This design was run with modified .lib files in place of the original ASAP7 PDK's. Gate delays, capacitances and power were changed (see the excerpt below), so these are not the results of the original ASAP7. The PDK's .lef, .gds and wire RC files are unchanged.

==> config.mk <==
export PLATFORM = asap7
export DESIGN_NAME = irq_ctrl
export DESIGN_NICKNAME = d
export VERILOG_FILES = /design/src/rtl/irq_ctrl.sv
export SDC_FILE = /design/constraint.sdc
export NUM_CORES = 1
export LEC_CHECK = 0
export BUFFER_PORTS_ARGS = -buffer_cell BUFx2_ASAP7_75t_R
export CORE_ASPECT_RATIO = 1.1
export CORE_MARGIN = 1
export CORE_UTILIZATION = 53
export CORNER = TC
export CTS_CLUSTER_SIZE = 16
export DETAILED_ROUTE_END_ITERATION = 8
export PLACE_DENSITY_LB_ADDON = 0.12
export SKIP_CTS_REPAIR_TIMING = 1
export SYNTH_ARGS = -nofsm -noshare
export SYNTH_HDL_FRONTEND = slang
export SYNTH_SLANG_ARGS = --single-unit
export TC_NLDM_LIB_FILES = /design/modified/asap7sc7p5t_AO_RVT_TT_nldm_211120.lib /design/modified/asap7sc7p5t_INVBUF_RVT_TT_nldm_220122.lib /design/modified/asap7sc7p5t_OA_RVT_TT_nldm_211120.lib /design/modified/asap7sc7p5t_SIMPLE_RVT_TT_nldm_211120.lib /design/modified/asap7sc7p5t_SEQ_RVT_TT_nldm_220123.lib
==> constraint.sdc <==
# times in ps, capacitances in fF
create_clock -name clk -period 235 [get_ports clk]
set_input_delay 0 -clock clk [delete_from_list [all_inputs] [get_ports clk]]
set_output_delay 0 -clock clk [all_outputs]
set_load 1 [all_outputs]
==> src/rtl/irq_ctrl.sv <==
// Peripheral interrupt controller: edge-latched requests, mask, fixed priority, drain/vector/return.
// Optional IRQ_SYNC_EN adds a 2-flop synchronizer on irq_i ahead of edge detection.
module irq_ctrl #(
    parameter int unsigned         NUM_IRQ      = 4,
    parameter int unsigned         ADDR_W       = 32,
    parameter int unsigned         DRAIN_CYCLES = 3,
    parameter logic [ADDR_W-1:0]   VEC_BASE     = 'h0000_0100,
    localparam int unsigned        IdW          = (NUM_IRQ > 1) ? $clog2(NUM_IRQ) : 1
) (
    input  logic               clk,
    input  logic               rst,
    input  logic [NUM_IRQ-1:0] irq_i,
    input  logic               mask_we_i,
    input  logic [NUM_IRQ-1:0] mask_wdata_i,
    input  logic [ADDR_W-1:0]  ex_pc_i,
    input  logic               eret_i,
    output logic               intreq_o,
    output logic               redirect_o,
    output logic [ADDR_W-1:0]  redirect_pc_o,
    output logic [ADDR_W-1:0]  epc_o,
    output logic               in_isr_o,
    output logic [IdW-1:0]     irq_id_o,
    output logic [NUM_IRQ-1:0] mask_o,
    output logic [NUM_IRQ-1:0] pending_o
);

    localparam int unsigned CntW = $clog2(DRAIN_CYCLES) + 1;

    typedef enum logic [2:0] {
        StIdle,
        StDrain,
        StVector,
        StIsr,
        StReturn
    } state_e;

    state_e               state_q, state_d;
    logic [NUM_IRQ-1:0]   pending_q, pending_d;
    logic [NUM_IRQ-1:0]   mask_q, mask_d;
    logic [NUM_IRQ-1:0]   prev_q;
    logic [CntW-1:0]      cnt_q, cnt_d;
    logic [ADDR_W-1:0]    epc_q, epc_d;
    logic [IdW-1:0]       id_q, id_d;
    logic [NUM_IRQ-1:0]   irq_s;
    logic [NUM_IRQ-1:0]   req;
    logic [NUM_IRQ-1:0]   edges;
    logic [NUM_IRQ-1:0]   clr;
    logic [IdW-1:0]       winner;

`ifdef IRQ_SYNC_EN
    logic [NUM_IRQ-1:0] sync1_q, sync2_q;

    always_ff @(posedge clk) begin
        if (rst) begin
            sync1_q <= '0;
            sync2_q <= '0;
        end else begin
            sync1_q <= irq_i;
            sync2_q <= sync1_q;
        end
    end

    assign irq_s = sync2_q;
`else
    assign irq_s = irq_i;
`endif

    assign req   = pending_q & mask_q;
    assign edges = irq_s & ~prev_q;

    // Descending scan so the lowest requesting index is the last one written.
    always_comb begin
        winner = '0;
        for (int k = NUM_IRQ - 1; k >= 0; k--) begin
            if (req[k]) begin
                winner = IdW'(k);
            end
        end
    end

    always_comb begin
        state_d = state_q;
        cnt_d   = cnt_q;
        epc_d   = epc_q;
        id_d    = id_q;
        clr     = '0;
        unique case (state_q)
            StIdle: begin
                if (|req) begin
                    state_d = StDrain;
                    epc_d   = ex_pc_i;
                    id_d    = winner;
                    cnt_d   = CntW'(DRAIN_CYCLES - 1);
                end
            end
            StDrain: begin
                if (cnt_q == '0) begin
                    state_d = StVector;
                end else begin
                    cnt_d = cnt_q - 1'b1;
                end
            end
            StVector: begin
                clr     = NUM_IRQ'(1) << id_q;
                state_d = StIsr;
            end
            StIsr: begin
                if (eret_i) begin
                    state_d = StReturn;
                end
            end
            StReturn: state_d = StIdle;
            default:  state_d = StIdle;
        endcase
    end

    // A new edge in the clearing cycle keeps the bit set.
    assign pending_d = (pending_q & ~clr) | edges;
    assign mask_d    = mask_we_i ? mask_wdata_i : mask_q;

    always_ff @(posedge clk) begin
        if (rst) begin
            state_q   <= StIdle;
            pending_q <= '0;
            mask_q    <= '0;
            prev_q    <= '0;
            cnt_q     <= '0;
            epc_q     <= '0;
            id_q      <= '0;
        end else begin
            state_q   <= state_d;
            pending_q <= pending_d;
            mask_q    <= mask_d;
            prev_q    <= irq_s;
            cnt_q     <= cnt_d;
            epc_q     <= epc_d;
            id_q      <= id_d;
        end
    end

    always_comb begin
        intreq_o      = 1'b0;
        redirect_o    = 1'b0;
        redirect_pc_o = '0;
        in_isr_o      = 1'b0;
        unique case (state_q)
            StDrain: intreq_o = 1'b1;
            StVector: begin
                intreq_o      = 1'b1;
                redirect_o    = 1'b1;
                redirect_pc_o = VEC_BASE + (ADDR_W'(id_q) << 4);
            end
            StIsr: in_isr_o = 1'b1;
            StReturn: begin
                redirect_o    = 1'b1;
                redirect_pc_o = epc_q;
            end
            default: ;
        endcase
    end

    assign epc_o     = epc_q;
    assign irq_id_o  = id_q;
    assign mask_o    = mask_q;
    assign pending_o = pending_q;

endmodule

==> asap7_excerpts/config.mk <==
# Excerpt of asap7/config.mk
# A value set with ?= is a default, which the design's own settings replace.
export DONT_USE_CELLS          = *x1p*_ASAP7* *xp*_ASAP7*
export DONT_USE_CELLS          += SDF* ICG*
export IO_PLACER_H             ?= M4
export IO_PLACER_V             ?= M5
export MIN_ROUTING_LAYER       ?= M2
export MIN_CLK_ROUTING_LAYER   ?= M4
export MAX_ROUTING_LAYER       ?= M7
==> asap7_excerpts/tech.lef <==
# Excerpt of asap7/lef/asap7_tech_1x_201209.lef
LAYER M1
  TYPE ROUTING ;
  DIRECTION VERTICAL ;
  PITCH 0.036 ;
  WIDTH 0.018 ;
END M1
LAYER M2
  TYPE ROUTING ;
  DIRECTION HORIZONTAL ;
  WIDTH 0.018 ;
  PITCH 0.045 0.036 ;
END M2
LAYER M3
  TYPE ROUTING ;
  DIRECTION VERTICAL ;
  PITCH 0.036 ;
  WIDTH 0.018 ;
END M3
LAYER M4
  TYPE ROUTING ;
  DIRECTION HORIZONTAL ;
  PITCH 0.048 ;
  WIDTH 0.024 ;
END M4
LAYER M5
  TYPE ROUTING ;
  DIRECTION VERTICAL ;
  PITCH 0.048 ;
  WIDTH 0.024 ;
END M5
LAYER M6
  TYPE ROUTING ;
  DIRECTION HORIZONTAL ;
  PITCH 0.064 ;
  WIDTH 0.032 ;
END M6
LAYER M7
  TYPE ROUTING ;
  DIRECTION VERTICAL ;
  PITCH 0.064 ;
  WIDTH 0.032 ;
  TYPE ROUTING ;
  DIRECTION VERTICAL ;
END M7
# Excerpt of asap7/lef/asap7sc7p5t_28_R_1x_220121a.lef
SITE asap7sc7p5t
  CLASS CORE ;
  SIZE 0.054 BY 0.270 ;
END asap7sc7p5t
==> asap7_excerpts/setRC.tcl <==
# Excerpt of asap7/setRC.tcl
# Resistance in kohm and capacitance in fF, per um of wire. Final timing uses extracted values instead.
set_layer_rc -layer M2 -resistance 4.62311E-02 -capacitance 1.84542E-01
set_layer_rc -layer M3 -resistance 3.63251E-02 -capacitance 1.53955E-01
set_layer_rc -layer M4 -resistance 2.03083E-02 -capacitance 1.89434E-01
set_layer_rc -layer M5 -resistance 1.93005E-02 -capacitance 1.71593E-01
set_layer_rc -layer M6 -resistance 1.18619E-02 -capacitance 1.76146E-01
set_layer_rc -layer M7 -resistance 1.25311E-02 -capacitance 1.47030E-01
set_wire_rc -signal -resistance 3.23151E-02 -capacitance 1.73323E-01
set_wire_rc -clock -resistance 5.13971E-02 -capacitance 1.44549E-01
==> asap7_excerpts/modified/cells.lib <==
/* Modified .lib (not the original ASAP7 values) */
/* Excerpt of the modified library that the flow read. It holds, for a selection of cell families,
   the type with the most instances after synthesis of run 1. It also covers part of the worst setup
   path after synthesis of run 1. Delay tables are given for some arcs of that path, cut to the rows
   and columns near its slews and loads. Where several tables fit an arc's edges, the slowest sets
   its delay; tables that set no delay on this path are left out. Further tables are examples, with
   their first few index points only. All files have the units and conditions of the first. Other
   cells, attributes and tables are omitted. */
/* /design/modified/asap7sc7p5t_AO_RVT_TT_nldm_211120.lib (modified) */
library (asap7sc7p5t_AO_RVT_TT_nldm_211120) {
  delay_model : table_lookup;
  capacitive_load_unit (1,ff);
  leakage_power_unit : "1pW";
  time_unit : "1ps";
  voltage_unit : "1V";
  nom_voltage : 0.7;
  lu_table_template (delay_template_7x7_x1) {
    variable_1 : input_net_transition;
    variable_2 : total_output_net_capacitance;
  }
  cell (AO21x2_ASAP7_75t_R) {
    area : 0.10206;
    pin (Y) {
      direction : output;
      function : "(A1 * A2) + (B)";
      max_capacitance : 92.16;
      timing () {
        related_pin : "A1";
        timing_sense : positive_unate;
        timing_type : combinational;
        cell_fall (delay_template_7x7_x1) {
          index_1 ("5, 10, 20");
          index_2 ("1.44, 2.88, 5.76");
          values ( \
            "13.1149, 15.0018, 18.1002", \
            "13.8735, 15.7508, 18.856", \
            "15.6506, 17.5258, 20.633" \
          );
        }
      }
    }
    pin (A1) {
      direction : input;
      capacitance : 0.578593;
    }
    pin (A2) {
      direction : input;
      capacitance : 0.594672;
    }
    pin (B) {
      direction : input;
      capacitance : 0.595344;
    }
  }
  cell (AO22x1_ASAP7_75t_R) {
    area : 0.13122;
    leakage_power () {
      value : 165.609;
    }
    pin (Y) {
      direction : output;
      function : "(A1 * A2) + (B1 * B2)";
      max_capacitance : 46.08;
    }
    pin (A1) {
      direction : input;
      capacitance : 0.388217;
    }
    pin (A2) {
      direction : input;
      capacitance : 0.424919;
    }
    pin (B1) {
      direction : input;
      capacitance : 0.412809;
    }
    pin (B2) {
      direction : input;
      capacitance : 0.44038;
    }
  }
}
/* /design/modified/asap7sc7p5t_INVBUF_RVT_TT_nldm_220122.lib (modified) */
library (asap7sc7p5t_INVBUF_RVT_TT_nldm_211120) {
  lu_table_template (delay_template_7x7_x1) {
    variable_1 : input_net_transition;
    variable_2 : total_output_net_capacitance;
  }
  cell (BUFx12f_ASAP7_75t_R) {
    area : 0.26244;
    pin (Y) {
      direction : output;
      function : "A";
      max_capacitance : 368.64;
      timing () {
        related_pin : "A";
        timing_sense : positive_unate;
        timing_type : combinational;
        cell_fall (delay_template_7x7_x1) {
          index_1 ("5, 10");
          index_2 ("5.76, 11.52, 23.04");
          values ( \
            "10.5645, 12.0988, 14.6583", \
            "11.7789, 13.3174, 15.8894" \
          );
        }
      }
    }
    pin (A) {
      direction : input;
      capacitance : 2.38974;
    }
  }
  cell (BUFx2_ASAP7_75t_R) {
    area : 0.0729;
    leakage_power () {
      value : 170.532;
    }
    pin (Y) {
      direction : output;
      function : "A";
      max_capacitance : 92.16;
    }
    pin (A) {
      direction : input;
      capacitance : 0.544965;
    }
  }
  cell (INVx1_ASAP7_75t_R) {
    area : 0.04374;
    leakage_power () {
      value : 68.0412;
    }
    pin (Y) {
      direction : output;
      function : "!A";
      max_capacitance : 46.08;
      timing () {
        related_pin : "A";
        timing_sense : negative_unate;
        timing_type : combinational;
        cell_rise (delay_template_7x7_x1) {
          index_1 ("5, 10, 20");
          index_2 ("0.72, 1.44, 2.88");
          values ( \
            "5.87108, 8.36506, 13.2392", \
            "7.39446, 9.87351, 14.716", \
            "9.85422, 12.9783, 17.9899" \
          );
        }
      }
    }
    pin (A) {
      direction : input;
      capacitance : 0.694319;
    }
  }
}
/* /design/modified/asap7sc7p5t_OA_RVT_TT_nldm_211120.lib (modified) */
library (asap7sc7p5t_OA_RVT_TT_nldm_211120) {
  lu_table_template (delay_template_7x7_x1) {
    variable_1 : input_net_transition;
    variable_2 : total_output_net_capacitance;
  }
  power_lut_template (power_template_7x7_x1) {
    variable_1 : input_transition_time;
    variable_2 : total_output_net_capacitance;
  }
  cell (OA211x2_ASAP7_75t_R) {
    area : 0.11664;
    leakage_power () {
      value : 213.902;
    }
    pin (Y) {
      direction : output;
      function : "(A1 * B * C) + (A2 * B * C)";
      max_capacitance : 92.16;
      internal_power () {
        related_pin : "C";
        when : "(!A1 * A2 * B)";
        rise_power (power_template_7x7_x1) {
          index_1 ("5, 10");
          index_2 ("1.44, 2.88");
          values ( \
            "0.231713, 0.239324", \
            "0.229286, 0.237068" \
          );
        }
      }
    }
    pin (A1) {
      direction : input;
      capacitance : 0.53202;
    }
    pin (A2) {
      direction : input;
      capacitance : 0.56343;
    }
    pin (B) {
      direction : input;
      capacitance : 0.429255;
    }
    pin (C) {
      direction : input;
      capacitance : 0.440855;
    }
  }
  cell (OA22x2_ASAP7_75t_R) {
    area : 0.1458;
    pin (Y) {
      direction : output;
      function : "(A1 * B1) + (A1 * B2) + (A2 * B1) + (A2 * B2)";
      max_capacitance : 92.16;
      timing () {
        related_pin : "B2";
        timing_sense : positive_unate;
        timing_type : combinational;
        when : "(A1 * !A2 * !B1)";
        cell_fall (delay_template_7x7_x1) {
          index_1 ("20, 40, 80");
          index_2 ("1.44, 2.88, 5.76");
          values ( \
            "23.3356, 26.1287, 30.6755", \
            "28.1848, 30.979, 35.5348", \
            "35.7313, 38.6838, 43.3912" \
          );
        }
      }
    }
    pin (A1) {
      direction : input;
      capacitance : 0.596486;
    }
    pin (A2) {
      direction : input;
      capacitance : 0.638591;
    }
    pin (B1) {
      direction : input;
      capacitance : 0.545166;
    }
    pin (B2) {
      direction : input;
      capacitance : 0.604578;
    }
  }
}
/* /design/modified/asap7sc7p5t_SIMPLE_RVT_TT_nldm_211120.lib (modified) */
library (asap7sc7p5t_SIMPLE_RVT_TT_nldm_211120) {
  lu_table_template (delay_template_7x7_x1) {
    variable_1 : input_net_transition;
    variable_2 : total_output_net_capacitance;
  }
  power_lut_template (power_template_7x7_x1) {
    variable_1 : input_transition_time;
    variable_2 : total_output_net_capacitance;
  }
  cell (AND2x2_ASAP7_75t_R) {
    area : 0.08748;
    leakage_power () {
      value : 194.722;
    }
    pin (Y) {
      direction : output;
      function : "(A * B)";
      max_capacitance : 92.16;
    }
    pin (A) {
      direction : input;
      capacitance : 0.439827;
    }
    pin (B) {
      direction : input;
      capacitance : 0.478953;
    }
  }
  cell (AND4x2_ASAP7_75t_R) {
    area : 0.11664;
    pin (Y) {
      direction : output;
      function : "(A * B * C * D)";
      max_capacitance : 92.16;
      timing () {
        related_pin : "C";
        timing_sense : positive_unate;
        timing_type : combinational;
        cell_rise (delay_template_7x7_x1) {
          index_1 ("5, 10, 20");
          index_2 ("1.44, 2.88");
          values ( \
            "24.0547, 27.2802", \
            "24.7916, 28.0065", \
            "26.036, 29.258" \
          );
        }
      }
    }
    pin (A) {
      direction : input;
      capacitance : 0.540633;
    }
    pin (B) {
      direction : input;
      capacitance : 0.501551;
    }
    pin (C) {
      direction : input;
      capacitance : 0.499302;
    }
    pin (D) {
      direction : input;
      capacitance : 0.514893;
    }
  }
  cell (NAND2x1_ASAP7_75t_R) {
    area : 0.08748;
    leakage_power () {
      value : 79.3749;
    }
    pin (Y) {
      direction : output;
      function : "(!A) + (!B)";
      max_capacitance : 46.08;
      internal_power () {
        related_pin : "B";
        rise_power (power_template_7x7_x1) {
          index_1 ("5, 10, 20");
          index_2 ("0.72, 1.44");
          values ( \
            "0.20359, 0.211688", \
            "0.19558, 0.201926", \
            "0.187657, 0.192485" \
          );
        }
      }
    }
    pin (A) {
      direction : input;
      capacitance : 1.26743;
    }
    pin (B) {
      direction : input;
      capacitance : 1.26762;
    }
  }
  cell (NAND3x1_ASAP7_75t_R) {
    area : 0.16038;
    pin (Y) {
      direction : output;
      function : "(!A) + (!B) + (!C)";
      max_capacitance : 46.08;
      timing () {
        related_pin : "B";
        timing_sense : negative_unate;
        timing_type : combinational;
        cell_rise (delay_template_7x7_x1) {
          index_1 ("5, 10");
          index_2 ("0.72, 1.44");
          values ( \
            "11.2143, 13.9379", \
            "12.6965, 15.4634" \
          );
        }
      }
    }
    pin (A) {
      direction : input;
      capacitance : 1.65578;
    }
    pin (B) {
      direction : input;
      capacitance : 1.61322;
    }
    pin (C) {
      direction : input;
      capacitance : 1.54624;
    }
  }
  cell (NOR2x1_ASAP7_75t_R) {
    area : 0.08748;
    leakage_power () {
      value : 80.4215;
    }
    pin (Y) {
      direction : output;
      function : "(!A * !B)";
      max_capacitance : 46.08;
      timing () {
        related_pin : "A";
        timing_sense : negative_unate;
        timing_type : combinational;
        cell_rise (delay_template_7x7_x1) {
          index_1 ("5, 10, 20");
          index_2 ("0.72, 1.44");
          values ( \
            "8.26157, 10.759", \
            "9.60001, 12.1172", \
            "11.7251, 14.526" \
          );
        }
      }
    }
    pin (A) {
      direction : input;
      capacitance : 0.951292;
    }
    pin (B) {
      direction : input;
      capacitance : 0.966321;
    }
  }
  cell (OR2x2_ASAP7_75t_R) {
    area : 0.08748;
    leakage_power () {
      value : 150.186;
    }
    pin (Y) {
      direction : output;
      function : "(A) + (B)";
      max_capacitance : 92.16;
      timing () {
        related_pin : "A";
        timing_sense : positive_unate;
        timing_type : combinational;
        cell_rise (delay_template_7x7_x1) {
          index_1 ("5, 10");
          index_2 ("1.44, 2.88, 5.76");
          values ( \
            "17.3818, 20.5512, 26.221", \
            "19.0391, 22.2236, 27.8959" \
          );
        }
      }
    }
    pin (A) {
      direction : input;
      capacitance : 0.668866;
    }
    pin (B) {
      direction : input;
      capacitance : 0.687408;
    }
  }
}
/* /design/modified/asap7sc7p5t_SEQ_RVT_TT_nldm_220123.lib (modified) */
library (asap7sc7p5t_SEQ_RVT_TT_nldm_220123) {
  lu_table_template (delay_template_7x7) {
    variable_1 : input_net_transition;
    variable_2 : total_output_net_capacitance;
  }
  power_lut_template (passive_power_template_7x1) {
    variable_1 : input_transition_time;
  }
  cell (DFFHQNx1_ASAP7_75t_R) {
    area : 0.2916;
    leakage_power () {
      value : 282.577;
    }
    pin (QN) {
      direction : output;
      function : "IQN";
      max_capacitance : 46.08;
      timing () {
        related_pin : "CLK";
        timing_sense : non_unate;
        timing_type : rising_edge;
        cell_fall (delay_template_7x7) {
          index_1 ("5, 10");
          index_2 ("1.44, 2.88");
          values ( \
            "36.9592, 43.0298", \
            "38.2275, 44.2987" \
          );
        }
      }
    }
    pin (CLK) {
      direction : input;
      capacitance : 0.636146;
      internal_power () {
        when : "(!D * !QN)";
        fall_power (passive_power_template_7x1) {
          index_1 ("5, 10");
          values ( \
            "0.717296, 0.713006" \
          );
        }
      }
    }
    pin (D) {
      direction : input;
      capacitance : 0.748821;
    }
    ff (IQN,IQNN) {
      clocked_on : "CLK";
      next_state : "!D";
    }
  }
}
(results with the modified .lib)
Cells and area after synthesis of run 1, for the excerpt's cell types.
Instances and area: INVx1 (number 54, area of all instances 2.362 um2); DFFHQNx1 (number 52, area of all instances 15.163 um2); NAND2x1 (number 42, area of all instances 3.674 um2); OA211x2 (number 37, area of all instances 4.316 um2); NOR2x1 (number 29, area of all instances 2.537 um2); BUFx2 (number 11, area of all instances 0.802 um2); BUFx12f (number 8, area of all instances 2.100 um2); AND2x2 (number 8, area of all instances 0.700 um2); OR2x2 (number 4, area of all instances 0.350 um2); AO22x1 (number 3, area of all instances 0.394 um2); OA22x2 (number 2, area of all instances 0.292 um2); AND4x2 (number 2, area of all instances 0.233 um2); NAND3x1 (number 1, area of all instances 0.160 um2); AO21x2 (number 1, area of all instances 0.102 um2); types not in the excerpt (18) (number 37, area of all instances 4.316 um2); all cells (number 291, area of all instances 37.500 um2).

Cell delays on the worst setup path before layout of run 1. No wires, ideal clock.

Path kind: register to register. Clock arrival at the launching flip-flop: 0.0 ps.

Arcs: DFFHQNx1 (pins CLK to QN, edge in and out rise to fall, input transition 0.0 ps, output load 2.55 fF, arc delay 40.4 ps); OA22x2 (pins B2 to Y, edge in and out fall to fall, input transition 23.9 ps, output load 1.75 fF, arc delay 24.9 ps); AO21x2 (pins A1 to Y, edge in and out fall to fall, input transition 10.0 ps, output load 2.39 fF, arc delay 15.1 ps); BUFx12f (pins A to Y, edge in and out fall to fall, input transition 7.9 ps, output load 10.64 fF, arc delay 12.6 ps); BUFx12f (pins A to Y, edge in and out fall to fall, input transition 7.6 ps, output load 9.36 fF, arc delay 12.2 ps); NAND3x1 (pins B to Y, edge in and out fall to rise, input transition 7.0 ps, output load 0.50 fF, arc delay 11.0 ps); AND4x2 (pins C to Y, edge in and out rise to rise, input transition 16.4 ps, output load 0.75 fF, arc delay 24.0 ps).

Data arrival time: 140.1 ps. Data required time: 221.3 ps. Setup slack: 81.2 ps.

(results with the modified .lib)
==> impl_metrics.ini, run 1 <==
[drt]
routed_wirelength_um = 855
wl_per_cell_um = 1.50
drt_pre_antenna_iters = 3
vias_per_cell = 5.66
vias = 3227
detail_route.iter0.violations = 105
route.antenna.remaining_nets = 0
drc = 0

[pwr]
peakVddDrop_v = 0.00477
pd_cells_nw_per_um2 = 17900
p_leak_uw = 0.0609

[synthesis]
synthFlopType = DFFHQNx1_ASAP7_75t_R
synth.ff_latch_count = 52
yosysWarnings = 1
share_of_flip_flops_with_an_asynchronous_set_or_reset = 0
synth.net_count = 335
synth_sequential_area_ratio = 0.404
netlist_area_um2 = 37.5
synth_area_per_inst_um2 = 0.129
synth.lib_cells_used.distinct = 32
syn_inst = 291

[die]
die_area_um2 = 108
die-width_um = 10.0
number_of_rows_created_at_floorplan = 32
die_h_um = 10.8
initial_core_utilization = 0.543
core-area_um2 = 69.1
i_o_pin_count = 121

[clocking]
clkLatencyLatePin_ps = 40
clkTransAtPathRegs_ps = 37
tritoncts_clock_tree = built
clk_buf_depth = 2
cts_h_tree_depth = 2
cts_inserted_buffers = 5
clock-sinks = 52
ctsRootBufferMaster = BUFx2_ASAP7_75t_R

[layout]
total_number_of_nets_in_the_final_design = 549
drive_gt1_frac = 0.591
antennaDiodeCount = 0
layout.cells.most_common_list = BUFx2_ASAP7_75t_R, INVx1_ASAP7_75t_R, DFFHQNx1_ASAP7_75t_R, NAND2x1_ASAP7_75t_R, OA211x2_ASAP7_75t_R
finish.instance_area_um2 = 53.6
final_cells = 570
fillCellCount = 405
layout-area-overhead-vs-synth_pct = 43.0
layout_commonest_cell = BUFx2_ASAP7_75t_R

[place]
place.port_buffers = 120
dpl.hpwl_um = 572
dpl.cell_count = 457
placement.cell_area_um2 = 45.2
gpl.final_weighted_congestion = 0.511
post-place-ws_ps = 40.7

[timing]
post_route_worst_setup_slack_ps = 6.44
final-max-slew-violation-count = 0
setup_repair_after_global_routing_missed_its_margin = no
finClkSkew_ps = 5.00
final.hold.worst_slack_ps = -20.6
report.final.hold_viol_count = 11
finalSetupViolCount = 0
timing.slew.headroom = 0.787
max_freq_mhz = 4380
min_period_ps = 229
summed_negative_setup_slack_over_all_endpoints_ps = 0
final_min_period_over_clock_period = 0.973
worst_pin_slew_ps = 68.1

[job]
drv_cap = 0

[global_route]
via_count_of_the_first_global_routing_pass = 2676
groute.usage.overall = 0.0826
global_route_wire_length_before_repair_um = 1170
overflow = 0
grt_max_degree = 38

[worst_setup_path]
timing_worst_setup_path_type = reg -> out
arrival_ps = 229
critPathCaptureType = output port
critical_path_required_ps = 235
slowest_delay_ps = 54
critPathSlowestCell = DFFHQNx1_ASAP7_75t_R
timing.critical_path.from_type = flip-flop
worstPathCellList = BUFx3 > INVx1 > OR3x1 > BUFx4 > NAND2x1 > BUFx2
path_max_fanout = 33

[run_status]
failed_checks = negative hold slack
status = finished, violations left

[min_path]
worstHoldPathType = in -> reg
layer usage:
metal | wire [um] | vias up | global-route usage | part of all wire
M5 | 55 | 0 | 0.0413 | 0.064
M7 | 0 | - | 0 | 0
M2 | 297 | 1623 | 0.165 | 0.35
M3 | 421 | 182 | 0.162 | 0.49
M4 | 80 | 69 | 0.0368 | 0.094
M1 | - | 1353 | - | -
M6 | 0 | 0 | 0 | 0
state kept, by name, summed over array words and instances, names as in the netlist:
name / count
mask_o: 4
pending_o: 4
prev_q: 4
epc_o: 32
irq_id_o: 2
state_q: 3
cnt_q: 3
stage by stage:
stage                     power [uW]   util  hold slack [ps]
after floorplan                  697      -             1.00
after global placement           728  0.654             12.7
after detailed placement         731  0.654             12.8
after CTS                        895  0.665            -34.9
after global routing             985  0.777            -22.3
final                            962  0.777            -20.6
cell usage after synthesis (all sizes together) (3+ instances only):
library cell | n | area share
AOI21 | 3 | 0.0093
OR3 | 5 | 0.012
NAND2 | 43 | 0.10
NOR2 | 29 | 0.068
AO22 | 3 | 0.010
OR4 | 3 | 0.0082
BUF | 24 | 0.095
OR2 | 4 | 0.0093
DFFHQN | 52 | 0.40
AND4 | 3 | 0.0089
AND2 | 8 | 0.019
INV | 54 | 0.063
AO21 | 4 | 0.0097
OA211 | 37 | 0.12
AND3 | 6 | 0.014
layout make-up:
class / count / area, um^2 / share of cell area
Multi-Input combinational cell: 161 / 16.4 / 0.306
Clock buffer: 8 / 0.744 / 0.0139
Timing Repair Buffer: 231 / 17.1 / 0.319
Sequential cell: 52 / 15.2 / 0.283
Tap cell: 64 / 1.87 / 0.0348
Inverter: 54 / 2.36 / 0.0440
path summary, 6_finish.rpt:
check | from | cells past startpoint | endpoint | slack, ps
worst max-delay path | state_q[0] | 6 | redirect_o | 6
worst max register to register | state_q[1] | 7 | epc_o[31] | 30
worst min register to register | prev_q[1] | 2 | pending_o[1] | 42
worst min-delay path | ex_pc_i[15] | 2 | epc_o[15] | -21
critical path: cells and delay by family (launching register included):
kind	cells	cell delay [ps]
buffers and inverters	4	80
flip-flops	1	54
AND/OR/NAND/NOR	2	44
logic make-up (layout without fill, tap and decap cells):
family | Yosys count | in the layout | share of synthesized area
AND/OR/NAND/NOR | 104 | 104 | 0.257
AO/OA/AOI/OAI | 57 | 57 | 0.180
buffers and inverters | 78 | 293 | 0.158
flip-flops | 52 | 52 | 0.404
where the power goes:
part	internal, uW	leakage [uW]	switching, uW	total [uW]
registers	399	0.0144	45.6	445
logic	210	0.0454	130	340
clock network	78.8	0.00107	98.0	177
total	688	0.0609	274	962
Note: power is estimated with default switching activity, not from simulation.
==> run 2: changes to the inputs <==
--- a/config.mk
+++ b/config.mk
@@ -6,12 +6,15 @@
 export NUM_CORES = 1
 export LEC_CHECK = 0
 export BUFFER_PORTS_ARGS = -buffer_cell BUFx2_ASAP7_75t_R
+export CELL_PAD_IN_SITES_DETAIL_PLACEMENT = 1
+export CELL_PAD_IN_SITES_GLOBAL_PLACEMENT = 1
 export CORE_ASPECT_RATIO = 1.1
 export CORE_MARGIN = 1
-export CORE_UTILIZATION = 53
+export CORE_UTILIZATION = 40
 export CORNER = TC
 export CTS_CLUSTER_SIZE = 16
 export DETAILED_ROUTE_END_ITERATION = 8
+export GPL_TIMING_DRIVEN = 0
 export PLACE_DENSITY_LB_ADDON = 0.12
 export SKIP_CTS_REPAIR_TIMING = 1
 export SYNTH_ARGS = -nofsm -noshare
(results with the modified .lib)
==> run 2 against run 1 <==
  * The flow still finishes with violations (negative hold slack)
  * Sequential power decreased by 1%
  * Non-clock buffer count up 12
  * Cell area up 5.1%
  * First-iteration DRC count decreased by 51%
  * Final cell count is 3.9% higher
  * Critical path type unchanged
  * Largest cell class unchanged
==> impl_metrics.ini, run 2 (synthesis results as in run 1) <==
[pwr]
peakVddDrop_v = 0.00550
p_leak_uw = 0.0682
pd_cells_nw_per_um2 = 18000
p_total_uw = 1020

[timing]
finalSetupViolCount = 0
setup_repair_after_global_routing_missed_its_margin = no
final.hold.worst_slack_ps = -22.7
finClkSkew_ps = 4.72
timing.slew.headroom = 0.878
min_period_ps = 206
report.final.hold_viol_count = 12
final_min_period_over_clock_period = 0.876
summed_negative_setup_slack_over_all_endpoints_ps = 0
max_freq_mhz = 4860
worst_pin_slew_ps = 39.1
final-max-slew-violation-count = 0

[drt]
vias = 3372
drt_pre_antenna_iters = 3
route.antenna.remaining_nets = 0
detail_route.iter0.violations = 51
wl_m4_um = 100
vias_per_cell = 5.70
wl_m3_um = 533
m2_length_um = 372
wl_per_cell_um = 1.79
drc = 0
routed_wirelength_um = 1060

[die]
die_area_um2 = 137
die-width_um = 11.2
i_o_pin_count = 121
die_h_um = 12.2
number_of_rows_created_at_floorplan = 37
core-area_um2 = 91.7
initial_core_utilization = 0.409

[clocking]
clk_buf_depth = 2
ctsRootBufferMaster = BUFx2_ASAP7_75t_R
cts_inserted_buffers = 5
tritoncts_clock_tree = built
clkTransAtPathRegs_ps = 39
clock-sinks = 52
cts_h_tree_depth = 2
clkLatencyLatePin_ps = 41

[worst_setup_path]
critPathCaptureType = output port
path_max_fanout = 10
worstReg2RegEnd = epc_o[24]
arrival_ps = 206
timing.critical_path.from_type = flip-flop
worst_case_reg_to_reg_path_depth = 7
critical_path_required_ps = 235
timing_worst_setup_path_type = reg -> out
cp-startpoint = state_q[1]
worst_r2r_startpoint = pending_o[2]
setup.worst_path.end = redirect_pc_o[5]
r2r_setup_slack_ps = 60

[global_route]
overflow = 0
globalRoute.busiestLayer = M2
grt_max_degree = 16
grtUsagem3 = 0.151
grt.m4_usage = 0.0365
m2_usage = 0.166
global_route_wire_length_before_repair_um = 1390
via_count_of_the_first_global_routing_pass = 2939
groute.usage.overall = 0.0788

[layout]
regArea_um2 = 15.2
drive_gt1_frac = 0.598
antennaDiodeCount = 0
multi_input_area_um2 = 16.4
total_number_of_nets_in_the_final_design = 561
largest_reg_flops = 32
layout.cells.most_common_list = BUFx2_ASAP7_75t_R, INVx1_ASAP7_75t_R, DFFHQNx1_ASAP7_75t_R, NAND2x1_ASAP7_75t_R, OA211x2_ASAP7_75t_R
layout-area-overhead-vs-synth_pct = 50.3
fillCellCount = 773
layout_commonest_cell = BUFx2_ASAP7_75t_R

[place]
dpl.hpwl_um = 702
place.port_buffers = 118
gpl.final_weighted_congestion = 0.515

[job]
drv_cap = 0

[min_path]
worstHoldPathType = in -> reg

[run_status]
status = finished, violations left
failed_checks = negative hold slack
## run 2: worst min-delay path by stage
stage / from / depth (start not counted) / end
2_1_floorplan: eret_i / 1 / state_q[2]
3_3_place_gp: eret_i / 2 / state_q[2]
3_5_place_dp: eret_i / 2 / state_q[2]
4_1_cts: eret_i / 2 / state_q[2]
5_1_grt: ex_pc_i[8] / 2 / epc_o[8]
6_report: ex_pc_i[5] / 2 / epc_o[5]
## run 2: critical path, stage by stage (launching register included)
cell and delay (ps):
DFFHQNx1_ASAP7_75t_R 49, BUFx12f_ASAP7_75t_R 15, INVx1_ASAP7_75t_R 11, OR3x1_ASAP7_75t_R 27, BUFx3_ASAP7_75t_R 18, BUFx6f_ASAP7_75t_R 17, OAI22x1_ASAP7_75t_R 12, BUFx2_ASAP7_75t_R 14
## run 2: metrics by stage
stage	setup WS [ps]	utilization	hold WS (ps)	std cells	cell area, um^2
global placement	72.2	0.526	13.1	483	48.3
global route	16.8	0.615	-25.4	592	56.4
CTS	29.0	0.534	-36.7	491	49.0
floorplan	81.2	-	1.00	291	37.5
detailed placement	71.7	0.526	13.3	483	48.3
finish	29.2	0.615	-22.7	592	56.4
## run 2: final cells by class
cell class / count / share of cell area
multi-input combinational: 161 / 0.291
timing repair buffer: 219 / 0.283
clock buffer: 7 / 0.0116
clock inverter: 1 / 0.00181
buffer: 24 / 0.0634
inverter: 54 / 0.0419
sequential: 52 / 0.269
tap: 74 / 0.0383
## run 2: report_power, final
group / leakage [uW] / internal, uW / switching (uW)
Combinational: 0.0528 / 253 / 145
Clock: 0.00111 / 73.1 / 107
Sequential: 0.0144 / 399 / 40.8
## run 2: metal layers
layer,vias to the layer above,part of all wire
M7,-,0
M6,0,0
M5,0,0.047
M4,65,0.095
M3,195,0.50
M2,1735,0.35
M1,1377,-
==> run 3: changes to the inputs <==
==> constraint.sdc (replaced) <==
# times in ps, capacitances in fF
create_clock -name clk -period 235 [get_ports clk]
set_input_delay 35.25 -clock clk [delete_from_list [all_inputs] [get_ports clk]]
set_output_delay 35.25 -clock clk [all_outputs]
set_load 1 [all_outputs]
(results with the modified .lib)
==> run 3 against run 2 <==
  * Die area stayed put
  * Clock-buffer cell count stayed put
  * Highest routed layer unchanged
  * First-iteration DRC count is 14% lower
  * Wire length is 17% lower
  * Sequential share of layout area is 3.2 points higher
  * Critical path depth is 1 lower
  * Core utilization is 6.6 points lower
  * The run now ends clean
  * Sequential power hardly changed
  * Total power is 5.5% lower
==> impl_metrics.ini, run 3 (synthesis results as in run 1) <==
[layout]
finish.instance_area_um2 = 50.4
layout.cells.most_common_list = BUFx2_ASAP7_75t_R, INVx1_ASAP7_75t_R, DFFHQNx1_ASAP7_75t_R, NAND2x1_ASAP7_75t_R, OA211x2_ASAP7_75t_R
largest_reg_flops = 32
drive_gt1_frac = 0.523
utilization = 0.549
total_number_of_nets_in_the_final_design = 473
layout-area-overhead-vs-synth_pct = 34.3
layout_commonest_cell = BUFx2_ASAP7_75t_R
antennaDiodeCount = 0

[pwr]
p_total_uw = 961
pd_cells_nw_per_um2 = 19100
p_leak_uw = 0.0614
peakVddDrop_v = 0.00515

[clocking]
ctsRootBufferMaster = BUFx2_ASAP7_75t_R
cts_h_tree_depth = 2
clkLatencyLatePin_ps = 40
clkTransAtPathRegs_ps = 37
clk_buf_depth = 2
tritoncts_clock_tree = built
cts_inserted_buffers = 5
clock-sinks = 52

[min_path]
worstHoldPathType = in -> reg

[timing]
final_min_period_over_clock_period = 0.962
min_period_ps = 226
finClkSkew_ps = 4.56
report.final.hold_viol_count = 0
timing.slew.headroom = 0.882
max_freq_mhz = 4420
post_route_worst_setup_slack_ps = 8.82
finalSetupViolCount = 0
setup_repair_after_global_routing_missed_its_margin = yes
final-max-slew-violation-count = 0
final.hold.worst_slack_ps = 10.1
worst_pin_slew_ps = 37.8

[drt]
drt_pre_antenna_iters = 2
vias_per_cell = 5.72
vias = 2882
detail_route.iter0.violations = 44
drc = 0
wl_per_cell_um = 1.74
route.antenna.remaining_nets = 0
routed_wirelength_um = 877

[die]
i_o_pin_count = 121
die_area_um2 = 137
die_h_um = 12.2
die-width_um = 11.2
core-area_um2 = 91.7
number_of_rows_created_at_floorplan = 37
initial_core_utilization = 0.409

[worst_setup_path]
arrival_ps = 191
timing.critical_path.from_type = flip-flop
critical_path_required_ps = 200
critPathCaptureType = output port
path_max_fanout = 10
timing_worst_setup_path_type = reg -> out

[global_route]
grt_max_degree = 16
groute.usage.overall = 0.0788
via_count_of_the_first_global_routing_pass = 2939
overflow = 0
global_route_wire_length_before_repair_um = 1390

[run_status]
status = completed

[place]
placement.cell_area_um2 = 48.3
place.port_buffers = 118
post-place-ws_ps = 44.0
gpl.final_weighted_congestion = 0.515
dpl.hpwl_um = 702

[job]
drv_cap = 0
## run 3: cell count changes in the layout (fill, tap and decap cells not counted), sizes merged
cell / before / now
BUF: 250 / 162
## run 3: path summary, 6_finish.rpt
path               from                 to  slack [ps]  cells after the start
max          state_q[2]  redirect_pc_o[12]           9                      6
min                 rst       pending_o[0]          10                      3
max reg2reg  state_q[1]           cnt_q[1]          59                      8
min reg2reg   prev_q[0]       pending_o[0]          39                      2
## run 3: power by group
part	total, uW	switching [uW]	leakage (uW)	internal [uW]
clock network	177	104	0.00111	73.0
registers	438	39.7	0.0144	399
logic	346	133	0.0460	213
total	961	276	0.0614	685
## run 3: layout make-up
type / count / area [um^2]
tap: 74 / 2.16
inverter: 54 / 2.39
multi-input combinational: 161 / 16.5
fill: 725 / 41.3
clock buffer: 7 / 0.656
sequential: 52 / 15.2
timing repair buffer: 131 / 9.71
buffer: 24 / 3.72
clock inverter: 1 / 0.102
## run 3: worst max-delay path: stages, from the launching register on
cell	delay, ps
DFFHQNx1_ASAP7_75t_R	48
BUFx12f_ASAP7_75t_R	16
OR3x1_ASAP7_75t_R	30
BUFx6f_ASAP7_75t_R	15
BUFx6f_ASAP7_75t_R	15
NOR2x1_ASAP7_75t_R	9
BUFx2_ASAP7_75t_R	12
## run 3: per-layer routing
metal,GRT usage,up-vias,routed length [um]
M4,0.0365,67,88
M5,0.0350,0,57
M3,0.151,158,405
M7,0,-,0
M1,-,1201,-
M6,0,0,0
M2,0.166,1456,326
## run 3: metrics by stage
stage          cells  TNS (ps)
6_report         504         0
5_1_grt          504     -3.88
4_1_cts          491     -62.8
3_5_place_dp     483         0
3_3_place_gp     483         0
2_1_floorplan    291         0
